### src/rtl/l2_tshr_multiport.sv
`default_nettype none
// ============================================================================
// Module      : l2_tshr_multiport
// Description : Transaction status holding register for the L2 directory.
//               Tracks in-flight coherence transactions keyed by {tag, set},
//               with multi-port combinational lookup, allocate/update/release,
//               duplicate-address protection, occupancy and age watchdog.
// Revision    : 1.0 - initial release
// ============================================================================
module l2_tshr_multiport #(
  parameter int ENTRIES        = 8,
  parameter int LOOKUP_PORTS   = 3,
  parameter int TAG_W          = 20,
  parameter int SET_W          = 6,
  parameter int PAYLOAD_W      = 64,
  parameter int WRITE_FIRST    = 0,
  parameter int AGE_W          = 10,
  parameter int TIMEOUT_CYCLES = 512,
  localparam int IDX_W = ($clog2(ENTRIES) < 1) ? 1 : $clog2(ENTRIES),
  localparam int OCC_W = $clog2(ENTRIES + 1)
) (
  input  logic                              clk,
  input  logic                              reset,
  input  logic                              enable,
  input  logic [LOOKUP_PORTS*TAG_W-1:0]     lookup_tag,
  input  logic [LOOKUP_PORTS*SET_W-1:0]     lookup_set,
  output logic [LOOKUP_PORTS-1:0]           lookup_hit,
  output logic [LOOKUP_PORTS*IDX_W-1:0]     lookup_index,
  output logic [LOOKUP_PORTS*PAYLOAD_W-1:0] lookup_payload,
  input  logic                              alloc_valid,
  input  logic [TAG_W-1:0]                  alloc_tag,
  input  logic [SET_W-1:0]                  alloc_set,
  input  logic [PAYLOAD_W-1:0]              alloc_payload,
  output logic                              alloc_ready,
  output logic [IDX_W-1:0]                  alloc_index,
  output logic                              alloc_dup,
  input  logic                              update_en,
  input  logic [IDX_W-1:0]                  update_index,
  input  logic [PAYLOAD_W-1:0]              update_payload,
  input  logic                              release_en,
  input  logic [IDX_W-1:0]                  release_index,
  output logic                              full,
  output logic                              empty,
  output logic [OCC_W-1:0]                  occupancy,
  output logic                              timeout_valid,
  output logic [IDX_W-1:0]                  timeout_index
);

  localparam logic [AGE_W-1:0] AGE_MAX     = '1;
  localparam logic [AGE_W-1:0] TIMEOUT_AGE = AGE_W'(TIMEOUT_CYCLES);
  localparam logic [OCC_W-1:0] OCC_FULL    = OCC_W'(ENTRIES);

  // Registered table state
  logic [ENTRIES-1:0]   valid_q, valid_d;
  logic [TAG_W-1:0]     tag_q     [ENTRIES];
  logic [TAG_W-1:0]     tag_d     [ENTRIES];
  logic [SET_W-1:0]     set_q     [ENTRIES];
  logic [SET_W-1:0]     set_d     [ENTRIES];
  logic [PAYLOAD_W-1:0] payload_q [ENTRIES];
  logic [PAYLOAD_W-1:0] payload_d [ENTRIES];
  logic [AGE_W-1:0]     age_q     [ENTRIES];
  logic [AGE_W-1:0]     age_d     [ENTRIES];
  logic [OCC_W-1:0]     occ_q, occ_d;

  // Per-entry event strobes and allocation view
  logic [ENTRIES-1:0]   rel_hit, upd_hit, alc_hit;
  logic [ENTRIES-1:0]   avail, free_vec, dup_vec;
  logic                 rel_fire, alloc_fire, dup_w, full_w;
  logic [IDX_W-1:0]     free_idx;

  // Lookup view (registered state, or bypassed state when WRITE_FIRST=1)
  logic [ENTRIES-1:0]   lk_valid;
  logic [TAG_W-1:0]     lk_tag     [ENTRIES];
  logic [SET_W-1:0]     lk_set     [ENTRIES];
  logic [PAYLOAD_W-1:0] lk_payload [ENTRIES];

  // Decode release and update into per-entry strobes; release beats update
  always_comb begin
    rel_hit = '0;
    upd_hit = '0;
    for (int i = 0; i < ENTRIES; i++) begin
      rel_hit[i] = enable & release_en & valid_q[i] & (release_index == IDX_W'(i));
      upd_hit[i] = enable & update_en & valid_q[i] & (update_index == IDX_W'(i)) & ~rel_hit[i];
    end
    rel_fire = |rel_hit;
  end

  // Allocation view: free slot search, duplicate check, full and handshake
  always_comb begin
    avail    = (WRITE_FIRST != 0) ? (valid_q & ~rel_hit) : valid_q;
    free_vec = ~avail;
    free_idx = '0;
    for (int i = ENTRIES - 1; i >= 0; i--) begin
      if (free_vec[i]) free_idx = IDX_W'(i);
    end
    dup_vec = '0;
    for (int i = 0; i < ENTRIES; i++) begin
      dup_vec[i] = avail[i] & (tag_q[i] == alloc_tag) & (set_q[i] == alloc_set);
    end
    dup_w       = alloc_valid & (|dup_vec);
    // Without bypass, full tracks the registered counter; with bypass it
    // must see a slot freed by a same-cycle release.
    full_w      = (WRITE_FIRST != 0) ? ~(|free_vec) : (occ_q == OCC_FULL);
    alloc_ready = enable & ~full_w & ~dup_w;
    alloc_fire  = alloc_valid & alloc_ready;
    alc_hit     = '0;
    for (int i = 0; i < ENTRIES; i++) begin
      alc_hit[i] = alloc_fire & (free_idx == IDX_W'(i));
    end
  end

  // Build the table view seen by lookups, including same-cycle writes if bypassing
  always_comb begin
    for (int i = 0; i < ENTRIES; i++) begin
      lk_valid[i]   = valid_q[i];
      lk_tag[i]     = tag_q[i];
      lk_set[i]     = set_q[i];
      lk_payload[i] = payload_q[i];
      if (WRITE_FIRST != 0) begin
        lk_valid[i] = (valid_q[i] & ~rel_hit[i]) | alc_hit[i];
        if (alc_hit[i]) begin
          lk_tag[i]     = alloc_tag;
          lk_set[i]     = alloc_set;
          lk_payload[i] = alloc_payload;
        end else if (upd_hit[i]) begin
          lk_payload[i] = update_payload;
        end
      end
    end
  end

  // Per-port priority match: lowest matching index wins
  always_comb begin
    lookup_hit     = '0;
    lookup_index   = '0;
    lookup_payload = '0;
    for (int p = 0; p < LOOKUP_PORTS; p++) begin
      for (int i = ENTRIES - 1; i >= 0; i--) begin
        if (lk_valid[i] && (lk_tag[i] == lookup_tag[p*TAG_W +: TAG_W]) &&
            (lk_set[i] == lookup_set[p*SET_W +: SET_W])) begin
          lookup_hit[p]                           = 1'b1;
          lookup_index[p*IDX_W +: IDX_W]          = IDX_W'(i);
          lookup_payload[p*PAYLOAD_W +: PAYLOAD_W] = lk_payload[i];
        end
      end
    end
  end

  // Next-state for every entry; alloc into a just-released slot takes priority
  always_comb begin
    valid_d = (valid_q & ~rel_hit) | alc_hit;
    for (int i = 0; i < ENTRIES; i++) begin
      tag_d[i]     = tag_q[i];
      set_d[i]     = set_q[i];
      payload_d[i] = payload_q[i];
      age_d[i]     = age_q[i];
      if (alc_hit[i]) begin
        tag_d[i]     = alloc_tag;
        set_d[i]     = alloc_set;
        payload_d[i] = alloc_payload;
        age_d[i]     = '0;
      end else if (rel_hit[i]) begin
        age_d[i]     = '0;
      end else if (upd_hit[i]) begin
        payload_d[i] = update_payload;
        age_d[i]     = '0;
      end else if (enable && valid_q[i] && (age_q[i] != AGE_MAX)) begin
        age_d[i]     = age_q[i] + 1'b1;
      end
    end
    occ_d = occ_q + OCC_W'(alloc_fire) - OCC_W'(rel_fire);
  end

  // Watchdog: lowest-indexed valid entry whose age has reached the limit
  always_comb begin
    timeout_valid = 1'b0;
    timeout_index = '0;
    if (TIMEOUT_CYCLES != 0) begin
      for (int i = ENTRIES - 1; i >= 0; i--) begin
        if (valid_q[i] && (age_q[i] >= TIMEOUT_AGE)) begin
          timeout_valid = 1'b1;
          timeout_index = IDX_W'(i);
        end
      end
    end
  end

  // Table and counter registers with asynchronous clear
  always_ff @(posedge clk or posedge reset) begin
    if (reset) begin
      valid_q <= '0;
      occ_q   <= '0;
      for (int i = 0; i < ENTRIES; i++) begin
        tag_q[i]     <= '0;
        set_q[i]     <= '0;
        payload_q[i] <= '0;
        age_q[i]     <= '0;
      end
    end else begin
      valid_q <= valid_d;
      occ_q   <= occ_d;
      for (int i = 0; i < ENTRIES; i++) begin
        tag_q[i]     <= tag_d[i];
        set_q[i]     <= set_d[i];
        payload_q[i] <= payload_d[i];
        age_q[i]     <= age_d[i];
      end
    end
  end

  assign alloc_index = free_idx;
  assign alloc_dup   = dup_w;
  assign full        = full_w;
  assign empty       = (occ_q == '0);
  assign occupancy   = occ_q;

endmodule
`default_nettype wire

### config.mk
export PLATFORM = asap7
export DESIGN_NAME = l2_tshr_multiport
export DESIGN_NICKNAME = d
export VERILOG_FILES = /design/src/rtl/l2_tshr_multiport.sv
export SDC_FILE = /design/constraint.sdc
export NUM_CORES = 2
export LEC_CHECK = 0
export BUFFER_PORTS_ARGS = -buffer_cell BUFx2_ASAP7_75t_R
export CAP_MARGIN = 15
export CORE_ASPECT_RATIO = 1.5
export CORE_MARGIN = 1.5
export CORE_UTILIZATION = 61
export CORNER = BC
export DETAILED_ROUTE_END_ITERATION = 10
export PLACE_DENSITY = 0.82
export REMOVE_ABC_BUFFERS = 1
export SETUP_SLACK_MARGIN = 30.0
export SLEW_MARGIN = 20
export SYNTH_ARGS = -nofsm -noshare
export SYNTH_HDL_FRONTEND = slang
export SYNTH_SLANG_ARGS = --single-unit
export TNS_END_PERCENT = 20
### constraint.sdc
# times in ps, capacitances in fF
create_clock -name clk -period 4940 [get_ports clk]
set_clock_uncertainty 10 [all_clocks]
set_input_delay 741 -clock clk [delete_from_list [all_inputs] [get_ports clk]]
set_output_delay 741 -clock clk [all_outputs]
set_load 3 [all_outputs]
==> impl_metrics.env <==
export IMPL_crit_arrival_ps=1276
export IMPL_drive_gt1_share_pct=26.3
export IMPL_cts_made_buffers=42
export IMPL_worstReg2RegEnd="lk_payload[406]"
export IMPL_syn_cell_area_sq_um=977
export IMPL_seq_area_sq_um=308
export IMPL_finalHoldViolCount=0
export IMPL_synthArstFlopShare_pct=100
export IMPL_slew_headroom_pct=5.98
export IMPL_maxSlewViolCount=0
export IMPL_placed_cells=8310
export IMPL_layout_nets=8161
export IMPL_start_kind="primary input"
export IMPL_die_area_sq_mm=0.00186
export IMPL_post_cts_resized=0
export IMPL_num_rows=181
export IMPL_cpPeakStageDelay_ps=94
export IMPL_grt_pass1_wl_um=49200
export IMPL_status="finished clean"
export IMPL_drt_wl_total_um=35700
export IMPL_min_from="age_q[29]"
export IMPL_holdCritPathClass="reg2reg"
export IMPL_power_density_mw_per_mm2=1370
export IMPL_grt_pass1_vias=75800
export IMPL_path_class="in2out"
export IMPL_max_slew_worst_pin_slew_ps=301
export IMPL_top_layer_used="M7"
export IMPL_p_leak_nw=612
export IMPL_ff2ff_path_depth=10
export IMPL_slowest_stage="OR2x2"
export IMPL_route_vias_total=87600
export IMPL_critPathCaptureType="output port"
export IMPL_cts_buffer_depth=3
export IMPL_post_route_min_period_ps=2027
export IMPL_post_route_util_pct=64.4
export IMPL_hpwl_um=22300
export IMPL_grt_util_all_layers_pct=21.8
export IMPL_dieWidth_um=35.7
export IMPL_synth_seq_cells=812
export IMPL_min_to="age_q[29]"
export IMPL_cts_tree="done"
export IMPL_initialDrtViolationCount=3191
export IMPL_stdcell_count=8399
export IMPL_die_h_um=52.0
export IMPL_io_buffers=462
export IMPL_yosysWarnings=1
export IMPL_dr_wl_m3_um=16800
export IMPL_synthCells=7413
export IMPL_cts_setup_buffers=0
export IMPL_pin_count=463
export IMPL_rsz0062_at_grt="false"
export IMPL_fmax_mhz=493
export IMPL_avgSynthCellArea_sq_um=0.132
export IMPL_routed_via_density=10.4
export IMPL_grt_max_degree=110
export IMPL_wire_per_inst_um=4.25
export IMPL_ir_worst_vdd_mv=0.833
export IMPL_drc=0
export IMPL_hold_buffers=0
export IMPL_gp_congestion=0.706
export IMPL_setup_viol=0
export IMPL_yosysSeqAreaShare_pct=31.5
export IMPL_path_clk_slew_ps=13
export IMPL_area_growth_pct=5.02
export IMPL_setup_tns_ps=0
export IMPL_min_path_cells=1
export IMPL_start_util_pct=61.3
export IMPL_power_mw=1.41
export IMPL_overflow=0
export IMPL_yosysUniqueCellTypes=52
export IMPL_antenna_left=0
export IMPL_root_buffer="BUFx16f"
export IMPL_r2r_start="lk_tag[33]"
export IMPL_cp_required_ps=4189
export IMPL_dr_wl_m4_um=7630
export IMPL_core_area_sq_mm=0.00159
export IMPL_critPathMaxFanout=65
export IMPL_drtPass1Iterations=7
export IMPL_cap_violations=0
export IMPL_insertion_delay_ps=77
export IMPL_synthFlopType="DFFASRHQNx1"
export IMPL_h_tree_depth=2
export IMPL_cts_sinks=812
export IMPL_fin_crit_sh_pct=41.0
export IMPL_n_antenna_cell=0
export IMPL_wl_m2_um=7940
export IMPL_crit_chain="BUFx2 > XNOR2x2 > OR4x1 > OR5x1 > OR4x1 > OR5x1 > NOR2x1 > BUFx3 > OR2x2 > BUFx3 > AOI21x1 > AO221x2 > BUFx2"
export IMPL_multiInputGateArea_sq_um=579
export IMPL_fill_cells=8229
export IMPL_r2r_slack_ps=4305
==> logic make-up after synthesis <==
logic type | synth area share (%)
AO/OA/AOI/OAI | 33.1
XOR/XNOR | 7.75
adder cells (fa/ha/maj) | 0.0209
other | 0.00448
AND/OR/NAND/NOR | 18.2
flip-flops | 31.5
buffers and inverters | 9.50
==> cell type report <==
type | instances | area share (%)
Multi-Input combinational cell | 5195 | 56.4
Sequential cell | 812 | 30.0
Timing Repair Buffer | 552 | 4.48
Tie cell | 812 | 3.46
Inverter | 501 | 2.14
Clock buffer | 52 | 1.90
Tap cell | 453 | 1.29
Clock inverter | 22 | 0.320
==> power breakdown <==
group / leakage [nW] / switching, mW / total (mW) / internal, mW
combinational: 493 / 0.250 / 0.590 / 0.340
sequential: 97.3 / 0.191 / 0.600 / 0.409
clock: 22.0 / 0.0975 / 0.220 / 0.122
total: 612 / 0.538 / 1.41 / 0.871
==> per-layer routing <==
metal	global-route usage [%]	vias up
M7	0.821	-
M6	0.0495	58
M4	9.73	2599
M1	-	27000
M3	44.2	12500
M5	10.6	191
M2	42.4	45300
==> cells in the final DEF, fill, tap and decap left out, types with 71 or more instances in the layout <==
master / n
AO21x1: 956
DFFASRHQNx1: 812
TIEHIx1: 812
OA21x2: 610
INVx1: 499
NAND2x1: 491
BUFx2: 465
NOR2x1: 458
XNOR2x2: 387
AO32x1: 309
OR3x1: 258
AO221x1: 239
AOI221x1: 189
OR2x2: 165
OR4x1: 154
AOI21x1: 138
AND3x1: 119
OAI22x1: 101
AO22x1: 94
AND5x1: 78
XOR2x2: 74
OR5x1: 71
==> flip-flops by register name, indices dropped and copies added, names as in the netlist <==
register / flops
lk_payload: 512
age_q: 80
lk_set: 48
lk_tag: 160
avail: 8
occupancy: 4
==> per-stage QoR <==
stage | worst slack [ps] | hold slack (ps) | instance area [sq um]
2_1_floorplan | 2619 | 34.5 | 941
3_3_place_gp | 2944 | 36.4 | 998
3_5_place_dp | 2941 | 37.2 | 998
4_1_cts | 2941 | 37.4 | 1020
5_1_grt | 2924 | 40.1 | 1030
6_report | 2913 | 38.3 | 1030
==> Yosys cell counts (all sizes together) (2+ instances only) <==
cell type	number	area share, %
AO21	956	8.6
BUF	904	7.3
DFFASRHQN	812	32
OA21	610	6.4
INV	501	2.2
NAND2	498	4.5
NOR2	472	4.3
XNOR2	394	6.5
AO32	309	3.7
AO221	299	4.6
OR3	261	2.3
AOI221	189	3.9
OR2	165	1.5
OR4	156	1.6
AOI21	138	1.6
AND3	130	1.2
OAI22	101	1.5
AO22	95	1.3
AND5	85	1.0
XOR2	77	1.3
OR5	75	0.90
AND2	42	0.38
OAI21	34	0.41
AND4	27	0.29
OA22	26	0.39
OA211	22	0.26
OA222	11	0.20
AOI22	6	0.090
AO222	5	0.090
NAND3	5	0.11
NOR3	3	0.049
AOI211	2	0.036
==> worst max path at each step <==
stage                        startpoint                  to
after global placement    lookup_tag[7]  lookup_payload[22]
after CTS                 lookup_tag[7]  lookup_payload[22]
after floorplan                   reset            age_q[0]
after detailed placement  lookup_tag[7]  lookup_payload[22]
after global routing      lookup_set[3]  lookup_payload[22]
final                     lookup_tag[7]  lookup_payload[22]
==> critical path: cells and delay by family <==
kind,cells,cell delay [ps]
AND/OR/NAND/NOR,6,226
buffers and inverters,4,178
AO/OA/AOI/OAI,2,47
XOR/XNOR,1,30
(Power assumes the default switching activity.)
